[config.mk]
export PLATFORM = asap7
export DESIGN_NAME = ad9122_cfg_seq_flat
export DESIGN_NICKNAME = d
export VERILOG_FILES = /design/src/rtl/ad9122_cfg_seq_if.sv /design/src/rtl/ad9122_cfg_seq.sv /design/src/flat_wrapper.sv
export SDC_FILE = /design/constraint.sdc
export NUM_CORES = 1
export LEC_CHECK = 0
export ABC_CLOCK_PERIOD_IN_PS = 337
export BUFFER_PORTS_ARGS = -buffer_cell BUFx2_ASAP7_75t_R
export CAP_MARGIN = 40
export CELL_PAD_IN_SITES_DETAIL_PLACEMENT = 0
export CELL_PAD_IN_SITES_GLOBAL_PLACEMENT = 2
export CORE_UTILIZATION = 36
export CORNER = BC
export CTS_CLUSTER_DIAMETER = 20
export DETAILED_ROUTE_END_ITERATION = 16
export PLACE_DENSITY_LB_ADDON = 0.1
export SYNTH_ARGS = -nofsm -noshare
export SYNTH_HDL_FRONTEND = slang
export SYNTH_SLANG_ARGS = --single-unit
[constraint.sdc]
# times in ps, capacitances in fF
create_clock -name clk -period 337 [get_ports clk]
set_clock_uncertainty 15 [all_clocks]
set_input_delay 33.7 -clock clk [delete_from_list [all_inputs] [get_ports clk]]
set_output_delay 33.7 -clock clk [all_outputs]
set_load 1 [all_outputs]
[src/rtl/ad9122_cfg_seq_if.sv]
// Request/response bus between the configuration sequencer and the AD9122 SPI engine.
// Latency: none, wires only.
// Backpressure: none on the bus; the sequencer keeps at most one request outstanding until spi_done.
// Ports: spi_addr, spi_wdata, spi_wr_req, spi_rd_req (sequencer -> engine);
//        spi_rdata, spi_done (engine -> sequencer). master = sequencer, slave = engine.
interface ad9122_cfg_seq_if;
  logic [7:0] spi_addr;
  logic [7:0] spi_wdata;
  logic       spi_wr_req;
  logic       spi_rd_req;
  logic [7:0] spi_rdata;
  logic       spi_done;

  modport master (
    output spi_addr, spi_wdata, spi_wr_req, spi_rd_req,
    input  spi_rdata, spi_done
  );

  modport slave (
    input  spi_addr, spi_wdata, spi_wr_req, spi_rd_req,
    output spi_rdata, spi_done
  );
endinterface

[src/rtl/ad9122_cfg_seq.sv]
// AD9122 init-table sequencer plus host single-access arbiter in front of the SPI engine.
// Latency: first engine request 2 cycles after start; SETTLE_CYC+2 cycles from spi_done to the next request.
// Backpressure: one engine request outstanding at a time; host_req is held off while init runs.
// Ports: clk/rst; start; tbl_idx -> ROM, tbl_addr/tbl_data <- ROM (combinational);
//        host_req/host_wr/host_addr/host_wdata in, host_ack/host_rdata out;
//        spi (ad9122_cfg_seq_if.master) to the engine; busy/init_done/err/err_idx status.
// Option: define AD9122_CFG_VERIFY_EN to read back every table write and retry on mismatch.
module ad9122_cfg_seq #(
  parameter int NUM_ENTRIES = 32,
  parameter int IDX_W       = 8,
  parameter int SETTLE_CYC  = 16,
  parameter int TIMEOUT_CYC = 4096,
  parameter int MAX_RETRY   = 3
) (
  input  logic             clk,
  input  logic             rst,
  input  logic             start,
  output logic [IDX_W-1:0] tbl_idx,
  input  logic [7:0]       tbl_addr,
  input  logic [7:0]       tbl_data,
  input  logic             host_req,
  input  logic             host_wr,
  input  logic [7:0]       host_addr,
  input  logic [7:0]       host_wdata,
  output logic             host_ack,
  output logic [7:0]       host_rdata,
  ad9122_cfg_seq_if.master spi,
  output logic             busy,
  output logic             init_done,
  output logic             err,
  output logic [IDX_W-1:0] err_idx
);

  localparam int CNT_MAX = (TIMEOUT_CYC > SETTLE_CYC) ? TIMEOUT_CYC : SETTLE_CYC;
  localparam int CNT_W   = $clog2(CNT_MAX + 1);

  if (NUM_ENTRIES < 1 || NUM_ENTRIES > 256 || SETTLE_CYC < 1 || TIMEOUT_CYC < 1 ||
      MAX_RETRY < 0 || (1 << IDX_W) < NUM_ENTRIES) begin : g_cfg_check
    $error("ad9122_cfg_seq: illegal parameter set");
  end

  typedef enum logic [3:0] {
    IDLE, ISSUE, WAIT, GAP, HOST_ISSUE, HOST_WAIT, DONE, ERR
`ifdef AD9122_CFG_VERIFY_EN
    , VERIFY_ISSUE, VERIFY_WAIT
`endif
  } state_t;

  state_t           state, state_nxt;
  logic [CNT_W-1:0] cnt, cnt_nxt;
  logic [IDX_W-1:0] idx_nxt, err_idx_nxt;
  logic             in_host, in_host_nxt;   // GAP belongs to a host access, not a table entry
  logic             host_wr_q, host_wr_nxt;
  logic [7:0]       addr_nxt, wdata_nxt, rdata_nxt;
  logic             wr_req_nxt, rd_req_nxt, ack_nxt, init_done_nxt, err_nxt;
  logic             last_entry, timed_out;
`ifdef AD9122_CFG_VERIFY_EN
  localparam int RETRY_W = (MAX_RETRY > 0) ? $clog2(MAX_RETRY + 1) : 1;
  logic [RETRY_W-1:0] retry, retry_nxt;
`endif

  assign last_entry = (tbl_idx == IDX_W'(NUM_ENTRIES - 1));
  assign timed_out  = (cnt == CNT_W'(TIMEOUT_CYC - 1));

  always_comb begin
    state_nxt     = state;
    cnt_nxt       = cnt;
    idx_nxt       = tbl_idx;
    in_host_nxt   = in_host;
    host_wr_nxt   = host_wr_q;
    addr_nxt      = spi.spi_addr;
    wdata_nxt     = spi.spi_wdata;
    wr_req_nxt    = 1'b0;
    rd_req_nxt    = 1'b0;
    ack_nxt       = 1'b0;
    rdata_nxt     = host_rdata;
    init_done_nxt = init_done;
    err_nxt       = err;
    err_idx_nxt   = err_idx;
`ifdef AD9122_CFG_VERIFY_EN
    retry_nxt     = retry;
`endif
    case (state)
      IDLE: begin
        if (start) begin
          state_nxt     = ISSUE;
          idx_nxt       = '0;
          init_done_nxt = 1'b0;
          err_nxt       = 1'b0;
`ifdef AD9122_CFG_VERIFY_EN
          retry_nxt     = '0;
`endif
        end else if (host_req && !host_ack) begin
          // host_ack is still high in the cycle a timed-out access returns here;
          // the old request level must not start a second access.
          state_nxt = HOST_ISSUE;
        end
      end
      ISSUE: begin
        addr_nxt    = tbl_addr;
        wdata_nxt   = tbl_data;
        wr_req_nxt  = 1'b1;
        cnt_nxt     = '0;
        in_host_nxt = 1'b0;
        state_nxt   = WAIT;
      end
      WAIT: begin
        if (spi.spi_done) begin
          cnt_nxt   = '0;
          state_nxt = GAP;
        end else if (timed_out) begin
          err_nxt     = 1'b1;
          err_idx_nxt = tbl_idx;
          state_nxt   = ERR;
        end else begin
          cnt_nxt = cnt + 1'b1;
        end
      end
      GAP: begin
        if (cnt != CNT_W'(SETTLE_CYC - 1)) begin
          cnt_nxt = cnt + 1'b1;
        end else if (in_host) begin
          state_nxt = IDLE;
`ifdef AD9122_CFG_VERIFY_EN
        end else begin
          state_nxt = VERIFY_ISSUE;
        end
`else
        end else if (last_entry) begin
          state_nxt = DONE;
        end else begin
          idx_nxt   = tbl_idx + 1'b1;
          state_nxt = ISSUE;
        end
`endif
      end
`ifdef AD9122_CFG_VERIFY_EN
      VERIFY_ISSUE: begin
        addr_nxt   = tbl_addr;
        rd_req_nxt = 1'b1;
        cnt_nxt    = '0;
        state_nxt  = VERIFY_WAIT;
      end
      VERIFY_WAIT: begin
        if (spi.spi_done) begin
          if (spi.spi_rdata == tbl_data) begin
            retry_nxt = '0;
            if (last_entry) begin
              state_nxt = DONE;
            end else begin
              idx_nxt   = tbl_idx + 1'b1;
              state_nxt = ISSUE;
            end
          end else if (retry == RETRY_W'(MAX_RETRY)) begin
            err_nxt     = 1'b1;
            err_idx_nxt = tbl_idx;
            state_nxt   = ERR;
          end else begin
            retry_nxt = retry + 1'b1;
            state_nxt = ISSUE;       // rewrite the same entry
          end
        end else if (timed_out) begin
          err_nxt     = 1'b1;
          err_idx_nxt = tbl_idx;
          state_nxt   = ERR;
        end else begin
          cnt_nxt = cnt + 1'b1;
        end
      end
`endif
      HOST_ISSUE: begin
        addr_nxt    = host_addr;
        wdata_nxt   = host_wdata;
        host_wr_nxt = host_wr;
        wr_req_nxt  = host_wr;
        rd_req_nxt  = !host_wr;
        cnt_nxt     = '0;
        in_host_nxt = 1'b1;
        state_nxt   = HOST_WAIT;
      end
      HOST_WAIT: begin
        if (spi.spi_done) begin
          if (!host_wr_q) rdata_nxt = spi.spi_rdata;
          ack_nxt   = 1'b1;
          cnt_nxt   = '0;
          state_nxt = GAP;
        end else if (timed_out) begin
          err_nxt   = 1'b1;
          ack_nxt   = 1'b1;
          rdata_nxt = 8'h00;
          state_nxt = IDLE;
        end else begin
          cnt_nxt = cnt + 1'b1;
        end
      end
      DONE: begin
        init_done_nxt = 1'b1;
        state_nxt     = IDLE;
      end
      ERR:     state_nxt = IDLE;
      default: state_nxt = IDLE;
    endcase
  end

  always_ff @(posedge clk or posedge rst) begin
    if (rst) begin
      state          <= IDLE;
      cnt            <= '0;
      tbl_idx        <= '0;
      in_host        <= 1'b0;
      host_wr_q      <= 1'b0;
      spi.spi_addr   <= 8'h00;
      spi.spi_wdata  <= 8'h00;
      spi.spi_wr_req <= 1'b0;
      spi.spi_rd_req <= 1'b0;
      host_ack       <= 1'b0;
      host_rdata     <= 8'h00;
      busy           <= 1'b0;
      init_done      <= 1'b0;
      err            <= 1'b0;
      err_idx        <= '0;
`ifdef AD9122_CFG_VERIFY_EN
      retry          <= '0;
`endif
    end else begin
      state          <= state_nxt;
      cnt            <= cnt_nxt;
      tbl_idx        <= idx_nxt;
      in_host        <= in_host_nxt;
      host_wr_q      <= host_wr_nxt;
      spi.spi_addr   <= addr_nxt;
      spi.spi_wdata  <= wdata_nxt;
      spi.spi_wr_req <= wr_req_nxt;
      spi.spi_rd_req <= rd_req_nxt;
      host_ack       <= ack_nxt;
      host_rdata     <= rdata_nxt;
      busy           <= (state_nxt != IDLE);   // registered, so it tracks state exactly
      init_done      <= init_done_nxt;
      err            <= err_nxt;
      err_idx        <= err_idx_nxt;
`ifdef AD9122_CFG_VERIFY_EN
      retry          <= retry_nxt;
`endif
    end
  end

endmodule
[src/flat_wrapper.sv]
// flat-port wrapper written by rule: the top's interface ports become plain ports
module ad9122_cfg_seq_flat 
#(
  parameter int NUM_ENTRIES = 32,
  parameter int IDX_W       = 8,
  parameter int SETTLE_CYC  = 16,
  parameter int TIMEOUT_CYC = 4096,
  parameter int MAX_RETRY   = 3
)
  (clk, rst, start, tbl_idx, tbl_addr, tbl_data, host_req, host_wr, host_addr, host_wdata, host_ack, host_rdata, busy, init_done, err, err_idx, spi_spi_addr, spi_spi_wdata, spi_spi_wr_req, spi_spi_rd_req, spi_spi_rdata, spi_spi_done);
  ad9122_cfg_seq_if spi_i ();
  input  logic clk;
  input  logic rst;
  input  logic start;
  output logic [IDX_W-1:0] tbl_idx;
  input  logic [7:0] tbl_addr;
  input  logic [7:0] tbl_data;
  input  logic host_req;
  input  logic host_wr;
  input  logic [7:0] host_addr;
  input  logic [7:0] host_wdata;
  output logic host_ack;
  output logic [7:0] host_rdata;
  output logic busy;
  output logic init_done;
  output logic err;
  output logic [IDX_W-1:0] err_idx;
  output wire logic [$bits(spi_i.spi_addr)-1:0] spi_spi_addr;
  output wire logic [$bits(spi_i.spi_wdata)-1:0] spi_spi_wdata;
  output wire logic [$bits(spi_i.spi_wr_req)-1:0] spi_spi_wr_req;
  output wire logic [$bits(spi_i.spi_rd_req)-1:0] spi_spi_rd_req;
  input wire logic [$bits(spi_i.spi_rdata)-1:0] spi_spi_rdata;
  input wire logic [$bits(spi_i.spi_done)-1:0] spi_spi_done;
  assign spi_spi_addr = spi_i.spi_addr;
  assign spi_spi_wdata = spi_i.spi_wdata;
  assign spi_spi_wr_req = spi_i.spi_wr_req;
  assign spi_spi_rd_req = spi_i.spi_rd_req;
  assign spi_i.spi_rdata = spi_spi_rdata;
  assign spi_i.spi_done = spi_spi_done;
  ad9122_cfg_seq #(.NUM_ENTRIES(NUM_ENTRIES), .IDX_W(IDX_W), .SETTLE_CYC(SETTLE_CYC), .TIMEOUT_CYC(TIMEOUT_CYC), .MAX_RETRY(MAX_RETRY)) u_core (.clk(clk), .rst(rst), .start(start), .tbl_idx(tbl_idx), .tbl_addr(tbl_addr), .tbl_data(tbl_data), .host_req(host_req), .host_wr(host_wr), .host_addr(host_addr), .host_wdata(host_wdata), .host_ack(host_ack), .host_rdata(host_rdata), .spi(spi_i), .busy(busy), .init_done(init_done), .err(err), .err_idx(err_idx));
endmodule
==> results.json, run 1 <==
{
  "status": "complete, no violations",
  "leakage_nw": 35.5,
  "hpwl_um": 895,
  "finalSetupViolCount": 0,
  "ios": 92,
  "numPortBuffers": 91,
  "grt_pass1_vias": 3878,
  "startpoint": "u_core.cnt[1]",
  "synthFlopType": "DFFASRHQNx1",
  "final_cell_mix": "BUFx2, INVx1, DFFASRHQNx1, TIEHIx1",
  "crit_type": "reg2reg",
  "final_nets": 615,
  "wire_per_inst_um": 1.84,
  "die-width_um": 14.2,
  "postRouteAntennaNets": 0,
  "crit_fanout": 11,
  "seq_power_share": 0.366,
  "fin_util": 0.468,
  "vias": 4192,
  "ys_seq_elements": 64,
  "hold_start": "host_wr",
  "syn-instance-count": 397,
  "clock_sinks": 64,
  "cellPowerDensity_nw_per_um2": 13600,
  "timing.fmax_ghz": 3.39,
  "cts_buffers": 9,
  "relSlewSlack": 0.537,
  "globalplace.congestion": 0.571,
  "layout_commonest_cell": "BUFx2",
  "grt_setup_unrepaired": "false",
  "cp-end-kind": "flip-flop",
  "clock_latency_ps": 47,
  "finalWirelength_um": 1220,
  "hold_violations": 0,
  "grt.total_usage": 0.0768,
  "required_ps": 364,
  "route.detailed.drc": 0,
  "layout-drive-gt1-share": 0.387,
  "post-route-period-util": 0.874,
  "grt_first_pass_wirelength_um": 1920,
  "grt_max_degree": 43,
  "syn_area_um2": 53.3,
  "async_flop_share": 1.00,
  "fp-row-count": 44,
  "htreeDepth": 3,
  "crit-reg2reg-launch": "u_core.cnt[1]",
  "clockPowerShare": 0.242,
  "grt.overflow.total": 0,
  "drt-initial-drc-count": 90,
  "tns_ps": 0,
  "cts_tree": "done",
  "sw_frac_of_total": 0.357,
  "ys_seq_area_frac": 0.455,
  "synth_cell_types": 34,
  "start_kind": "flip-flop",
  "drv_cap": 0,
  "antenna_cells": 0,
  "p_sw_uw": 327,
  "p_comb_frac": 0.392,
  "die_area_um2": 201,
  "finalCriticalPeriod_ps": 295,
  "area_growth_pct": 26.3,
  "ys_warn_count": 1,
  "initial_core_util": 0.371,
  "syn_avg_cell_area_um2": 0.134,
  "die_h_um": 14.2,
  "dr.pass1.iters": 4,
  "cts_setup_buffers": 0,
  "via_per_inst": 6.33,
  "irDropWorstVdd_mv": 2.88,
  "worstPathArrival_ps": 322,
  "tightest_slew_ps": 148,
  "hold_class": "in2reg",
  "cts_root_buf": "BUFx4",
  "intPower_uw": 590,
  "slew_viol_final": 0,
  "path_clk_slew_ps": 16,
  "core_um2": 144,
  "clockBufferDepth": 2
}
area by class of cell:
| cell class | instances | area [um2] |
|---|---|---|
| fillers | 827 | 76.4 |
| multi-input cells | 247 | 24.4 |
| flip-flops and latches | 64 | 24.3 |
| repair buffers | 117 | 8.60 |
| inverters | 66 | 2.90 |
| tie cells | 64 | 2.80 |
| well taps | 88 | 2.57 |
| clock buffers | 12 | 1.46 |
| clock inverters | 4 | 0.306 |
per-layer routing:
| metal | vias up | GRT usage | wire (um) |
|---|---|---|---|
| M1 | 1625 | - | - |
| M2 | 2295 | 0.185 | 515 |
| M3 | 225 | 0.133 | 523 |
| M4 | 47 | 0.0310 | 128 |
| M5 | 0 | 0.0313 | 48 |
| M6 | 0 | 0 | 0 |
| M7 | - | 0 | 0 |
cells by family after synthesis:
family,synth area share
xor+xnor,0.00301
compound gates,0.228
simple gates,0.227
flops,0.455
other cells,0.000821
buf+inv,0.0862
flip-flops by register name, indices dropped and copies added (netlist names):
| name | count |
|---|---|
| u_core.err | 1 |
| u_core.spi.spi_wr_req | 1 |
| u_core.spi.spi_addr | 8 |
| u_core.busy | 1 |
| u_core.host_wr_q | 1 |
| u_core.spi.spi_wdata | 8 |
| u_core.err_idx | 8 |
| u_core.init_done | 1 |
| u_core.tbl_idx | 8 |
| u_core.cnt | 13 |
| u_core.in_host | 1 |
| u_core.state | 3 |
| u_core.host_rdata | 8 |
| u_core.host_ack | 1 |
| u_core.spi.spi_rd_req | 1 |
cells in the mapped netlist, types with 2 or more instances:
cell type | n | area share
INVx1 | 66 | 0.054
DFFASRHQNx1 | 64 | 0.46
AO21x1 | 41 | 0.067
OA21x2 | 41 | 0.079
OR3x1 | 26 | 0.043
OR2x2 | 21 | 0.034
NAND2x1 | 19 | 0.031
NOR2x1 | 15 | 0.025
AND3x1 | 14 | 0.023
BUFx2 | 13 | 0.018
AND2x2 | 12 | 0.020
AO32x1 | 11 | 0.024
OAI21x1 | 7 | 0.015
AOI21x1 | 5 | 0.011
OR5x1 | 5 | 0.011
BUFx6f | 4 | 0.011
OR4x1 | 4 | 0.0077
NAND3x1 | 3 | 0.0090
OA211x2 | 3 | 0.0066
OAI22x1 | 3 | 0.0082
AND4x1 | 2 | 0.0038
AND4x2 | 2 | 0.0044
AO21x2 | 2 | 0.0038
BUFx3 | 2 | 0.0033
NOR3x1 | 2 | 0.0060
OR3x4 | 2 | 0.0049
critical path, cell delays in order (launching register included):
cell,delay [ps]
DFFASRHQNx1,59
OR5x1,56
OR5x1,47
OA211x2,32
OA31x2,30
AND2x2,25
AO221x1,21
repair_timing:
item | 4_1_cts | 5_1_grt
hold endpoints to repair | 14 | 0
hold buffers | 21 | 0
resized for setup | 0 | 0
power groups by stage:
stage                     logic (mW)  clock network [mW]  registers, mW
after floorplan                0.283                   0          0.334
after global placement         0.353                   0          0.341
after detailed placement       0.353                   0          0.342
after CTS                      0.361               0.226          0.336
after global routing           0.378               0.237          0.339
final                          0.359               0.222          0.336
worst paths after layout:
| path | to | slack, ps | cells past startpoint |
|---|---|---|---|
| worst max-delay path | u_core.cnt[3] | 42 | 6 |
| worst min-delay path | u_core.spi.spi_rd_req | 5 | 4 |
| worst max register to register | u_core.cnt[3] | 42 | 6 |
| worst min register to register | u_core.host_wr_q | 30 | 1 |
| max in group asynchronous | u_core.cnt[3] | 221 | 4 |
| min in group asynchronous | u_core.err_idx[7] | 6 | 3 |
metrics by stage:
step / power (mW) / instances / setup slack [ps] / cell area (um2) / hold slack [ps]
floorplan: 0.618 / 460 / 70.1 / 56.1 / 16.7
finish: 0.916 / 662 / 42.4 / 67.3 / 4.89
CTS: 0.923 / 662 / 44.9 / 67.3 / 3.66
global placement: 0.695 / 625 / 49.0 / 64.0 / 29.6
global route: 0.953 / 662 / 37.0 / 67.3 / 4.29
detailed placement: 0.695 / 625 / 48.6 / 64.0 / 30.1
(Power assumes the default switching activity.)
==> run 2: changes to the inputs <==
CELL_PAD_IN_SITES_DETAIL_PLACEMENT = 2   (was 0)
TNS_END_PERCENT = 50   (was default)
==> run 2 against run 1 <==
  * Via count is 3.1% higher
  * Total power is 0.91% higher
  * First-iteration DRC count is 4.4% higher
  * Combinational power is 1% higher
  * Sequential cell count stayed put
  * Die area stayed put
==> results.json, run 2 (synthesis gave the netlist of run 1 again) <==
{
  "status": "complete, no violations",
  "clockBufferDepth": 2,
  "area_growth_pct": 26.3,
  "irDropWorstVdd_mv": 2.51,
  "finalCriticalPeriod_ps": 293,
  "postRouteAntennaNets": 0,
  "clock_sinks": 64,
  "grt_setup_unrepaired": "false",
  "clockPowerShare": 0.244,
  "intPower_uw": 593,
  "cts_buffers": 9,
  "layout_commonest_cell": "BUFx2",
  "numPortBuffers": 91,
  "worstPathCellList": "OR5x1, OR5x1, OA211x2, OA31x2, AND2x2, AO221x1",
  "drv_cap": 0,
  "cts_resized": 0,
  "cts_root_buf": "BUFx4",
  "max_stage_delay_ps": 59,
  "hold_ws_ps": 6.21,
  "timing.fmax_ghz": 3.41,
  "dpl_cell_area_um2": 64.0,
  "cp-end-kind": "flip-flop",
  "fin_util": 0.469,
  "vias": 4320,
  "n_fill_cell": 991,
  "core_um2": 144,
  "die_area_um2": 201,
  "drt-initial-drc-count": 94,
  "start_kind": "flip-flop",
  "crit_type": "reg2reg",
  "sw_frac_of_total": 0.359,
  "final_cell_mix": "BUFx2, INVx1, DFFASRHQNx1, TIEHIx1",
  "fp-row-count": 44,
  "die_h_um": 14.2,
  "finalSetupViolCount": 0,
  "layout.cells.non_filler": 662,
  "ctsHoldBuffers": 21,
  "final_nets": 615,
  "cts_setup_buffers": 0,
  "via_per_inst": 6.53,
  "tightest_slew_ps": 158,
  "dr.pass1.iters": 4,
  "clock_latency_ps": 47,
  "crit_fanout": 11,
  "cpMostUsedCell": "OR5x1",
  "hold_class": "in2async",
  "required_ps": 365,
  "largest_reg_flops": 13,
  "initial_core_util": 0.371,
  "antenna_cells": 0,
  "cts_tree": "done",
  "leakage_nw": 35.5,
  "finalWirelength_um": 1390,
  "path_delay_family": "simple AND/OR/NAND/NOR gates",
  "hpwl_um": 1020,
  "cellPowerDensity_nw_per_um2": 13700,
  "slew_viol_final": 0,
  "die-width_um": 14.2,
  "placedCellCount": 625,
  "tns_ps": 0,
  "wire_per_inst_um": 2.11,
  "critPathSlowestCell": "DFFASRHQNx1",
  "grt.overflow.total": 0,
  "relSlewSlack": 0.506,
  "finalInstanceArea_um2": 67.3,
  "path_clk_slew_ps": 16,
  "ios": 92,
  "hold_violations": 0,
  "route.detailed.drc": 0,
  "largest_register": "u_core.cnt",
  "p_sw_uw": 332,
  "p_comb_frac": 0.392,
  "post-route-period-util": 0.871,
  "globalplace.congestion": 0.571,
  "grt_first_pass_wirelength_um": 2190,
  "layout-drive-gt1-share": 0.387,
  "seq_power_share": 0.364,
  "grt_max_degree": 43,
  "critical_path_buf_inv_count": 0,
  "grt_pass1_vias": 4252,
  "htreeDepth": 3,
  "worstPathArrival_ps": 321,
  "grt.total_usage": 0.0882
}
==> run 2: cell count changes in the layout (fill, tap and decap cells not counted) <==
cell    previous run  this run
BUFx8              0         2
BUFx2            113       112
BUFx12             2         1
==> run 2: power groups by stage <==
stage	Clock [mW]	Combinational (mW)	Sequential, mW
after global placement	0	0.353	0.341
after floorplan	0	0.283	0.334
final	0.225	0.363	0.337
after global routing	0.239	0.382	0.340
after CTS	0.229	0.364	0.337
after detailed placement	0	0.357	0.343
==> run 2: final timing paths <==
kind / start / end / slack (ps) / depth (start not counted)
max in group asynchronous: rst / u_core.cnt[1] / 225 / 4
max: u_core.cnt[1] / u_core.cnt[3] / 44 / 6
max reg2reg: u_core.cnt[1] / u_core.cnt[3] / 44 / 6
min reg2reg: u_core.host_wr_q / u_core.host_wr_q / 31 / 1
min: rst / u_core.err_idx[7] / 6 / 3
min in group clk: start / u_core.init_done / 8 / 4
==> run 2: worst register-to-register path: stages, from the launching register on <==
cell and delay [ps]:
DFFASRHQNx1 59, OR5x1 56, OR5x1 49, OA211x2 32
OA31x2 31, AND2x2 26, AO221x1 22
==> run 2: per-stage QoR <==
step	worst slack, ps	power, mW
3_5_place_dp	46.9	0.701
2_1_floorplan	70.1	0.618
3_3_place_gp	49.0	0.695
6_report	43.6	0.925
5_1_grt	37.6	0.960
4_1_cts	44.3	0.931
==> run 2: layout make-up <==
type                    instances  area, um2  share of cell area
multi-input cells             247       24.4               0.362
well taps                      88       2.57              0.0381
flip-flops and latches         64       24.3               0.360
clock inverters                 4      0.306             0.00455
clock buffers                  12       1.50              0.0223
tie cells                      64       2.80              0.0416
inverters                      66       2.90              0.0431
repair buffers                117       8.60               0.128
==> run 2: routing by layer <==
layer	vias to the layer above	wire [um]	GRT usage
M1	1625	-	-
M2	2442	566	0.196
M3	209	672	0.177
M4	44	115	0.0292
M5	0	40	0.0288
M6	0	0	0
M7	-	0	0
==> run 3: changes to the inputs <==
ABC_AREA = 1   (was default)
==> run 3 against run 2 <==
  * Synthesized cell count increased by 8.1%
  * Sequential cell count unchanged
  * Largest power group unchanged
  * Total power increased by 37%
  * Largest cell class unchanged
==> results.json, run 3 <==
{
  "status": "complete, no violations",
  "syn_avg_cell_area_um2": 0.135,
  "syn-instance-count": 429,
  "clock_sinks": 64,
  "placedCellCount": 661,
  "clockBufferDepth": 2,
  "crit-reg2reg-launch": "u_core.state[1]",
  "drv_cap": 0,
  "finalWirelength_um": 1440,
  "core_um2": 157,
  "largest_register": "u_core.cnt",
  "die_area_um2": 216,
  "fp-row-count": 46,
  "critical_path_buf_inv_count": 2,
  "grt_pass1_vias": 4557,
  "die_h_um": 14.7,
  "layout.cells.non_filler": 712,
  "ctsHoldBuffers": 35,
  "hold_start": "host_wr",
  "fin_util": 0.466,
  "hpwl_um": 1010,
  "drt-initial-drc-count": 73,
  "hold_depth": 4,
  "yosysTopAreaCellShare": 0.418,
  "yosys.area.top_type": "DFFASRHQNx1",
  "cp-end-kind": "flip-flop",
  "relSlewSlack": 0.585,
  "grt.total_usage": 0.0834,
  "route.detailed.drc": 0,
  "area_growth_pct": 25.8,
  "seq_power_share": 0.306,
  "synth_cell_types": 29,
  "dr.pass1.iters": 3,
  "async_flop_share": 1.00,
  "ys_seq_elements": 64,
  "final_cell_mix": "BUFx2, INVx1, DFFASRHQNx1, TIEHIx1, NAND2x1",
  "yosysMostFrequentCell": "INVx1",
  "total_power_mw": 1.27,
  "grt_first_pass_wirelength_um": 2270,
  "clockPowerShare": 0.174,
  "ys_seq_area_frac": 0.418,
  "antenna_cells": 0,
  "crit_fanout": 18,
  "worst_hold_path.endpoint": "u_core.spi.spi_rd_req",
  "synthTopCellsByArea": "DFFASRHQNx1, NAND2x2, NAND2x1",
  "wire_per_inst_um": 2.02,
  "worstPathArrival_ps": 302,
  "die-width_um": 14.7,
  "cts_buffers": 9,
  "slew_viol_final": 0,
  "n_fill_cell": 1073,
  "grt_max_degree": 37,
  "timing.fmax_ghz": 3.54,
  "sw_frac_of_total": 0.447,
  "vias": 4426,
  "layout-drive-gt1-share": 0.340,
  "globalplace.congestion": 0.547,
  "initial_core_util": 0.370,
  "path_delay_family": "simple AND/OR/NAND/NOR gates",
  "finalCriticalPeriod_ps": 283,
  "path_clk_slew_ps": 17,
  "cellPowerDensity_nw_per_um2": 17400,
  "intPower_uw": 702,
  "hold_ws_ps": 3.06,
  "max_stage_delay_ps": 61,
  "cts_root_buf": "BUFx4",
  "syn_area_um2": 58.1,
  "tightest_slew_ps": 133,
  "hold_violations": 0,
  "p_comb_frac": 0.520,
  "clock_latency_ps": 48,
  "required_ps": 356,
  "postRouteAntennaNets": 0,
  "synth_common_cells": "INVx1, DFFASRHQNx1, NAND2x1, AO21x1, NAND2x2",
  "final_nets": 661,
  "layout_commonest_cell": "BUFx2",
  "cts_tree": "done",
  "post-route-period-util": 0.839,
  "ios": 92,
  "crit_type": "reg2reg",
  "worstPathCellList": "INVx3, AND3x1, INVx3, NAND2x1, AOI21x1, NOR2x2, NAND2x2, NAND2x2",
  "tns_ps": 0,
  "synthFlopType": "DFFASRHQNx1",
  "critPathSlowestCell": "DFFASRHQNx1",
  "via_per_inst": 6.22,
  "cts_setup_buffers": 0,
  "r2r-end": "u_core.cnt[3]",
  "htreeDepth": 3,
  "grt_setup_unrepaired": "false",
  "grt.overflow.total": 0,
  "p_sw_uw": 569,
  "ys_warn_count": 1,
  "largest_reg_flops": 13,
  "reg2reg_depth": 8,
  "numPortBuffers": 91,
  "hold_class": "in2reg",
  "leakage_nw": 36.5,
  "irDropWorstVdd_mv": 3.90,
  "ff2ff_setup_slack_ps": 54,
  "start_kind": "flip-flop",
  "cts_resized": 0,
  "finalSetupViolCount": 0
}
[run 3: cell types whose count changed after synthesis, moves of 13 or more]
cell / change
OA21x2: -35
NAND2x2: +31
NAND2x1: +29
OR3x1: -24
OAI21x1: +19
OR2x2: -19
OR4x1: +13
[run 3: layout make-up]
| class | count | area [um2] | share of cell area |
|---|---|---|---|
| tie | 64 | 2.80 | 0.0383 |
| clock buffer | 12 | 1.40 | 0.0192 |
| timing repair buffer | 133 | 10.0 | 0.137 |
| multi-input combinational | 264 | 28.0 | 0.383 |
| tap | 92 | 2.68 | 0.0367 |
| sequential | 64 | 24.3 | 0.332 |
| inverter | 79 | 3.59 | 0.0491 |
| clock inverter | 4 | 0.321 | 0.00439 |
[run 3: stage by stage]
stage                     cell area, um2  setup WS, ps
final                               73.1          54.4
after detailed placement            68.8          59.8
after CTS                           73.1          55.5
after global routing                73.1          43.2
after floorplan                     60.8          99.7
after global placement              68.5          67.2
[run 3: tightest hold or removal path, delay by kind of cell]
kind | cells | cell delay [ps]
AND/OR/NAND/NOR | 1 | 9
buffers and inverters | 3 | 35
[run 3: worst max-delay path by stage]
stage,startpoint,to,slack (ps),cells past startpoint
after floorplan,u_core.cnt[0],u_core.tbl_idx[5],100,10
after global placement,u_core.state[1],u_core.cnt[2],67,8
after detailed placement,u_core.state[1],u_core.cnt[3],60,8
after CTS,u_core.state[1],u_core.cnt[0],56,8
after global routing,u_core.state[1],u_core.cnt[3],43,8
final,u_core.state[1],u_core.cnt[3],54,8
[run 3: cells by family (layout without fill, tap and decap cells)]
kind of cell | count (synthesis) | count (layout) | synth area share
simple gates | 168 | 168 | 0.307
buf+inv | 100 | 228 | 0.0996
compound gates | 96 | 96 | 0.175
flops | 64 | 64 | 0.418
other cells | 1 | 64 | 0.000753
[run 3: power groups by stage]
stage | registers, mW | logic [mW] | clock network (mW)
detailed placement | 0.396 | 0.654 | 0
global placement | 0.394 | 0.643 | 0
finish | 0.389 | 0.661 | 0.221
global route | 0.393 | 0.696 | 0.234
CTS | 0.389 | 0.666 | 0.226
floorplan | 0.390 | 0.556 | 0
[run 3: per-layer routing]
| metal | global-route usage | wire length (um) | up-vias |
|---|---|---|---|
| M2 | 0.183 | 567 | 2507 |
| M6 | 0 | 0 | 0 |
| M3 | 0.175 | 728 | 171 |
| M4 | 0.0205 | 86 | 58 |
| M1 | - | - | 1690 |
| M5 | 0.0273 | 53 | 0 |
| M7 | 0 | 0 | - |
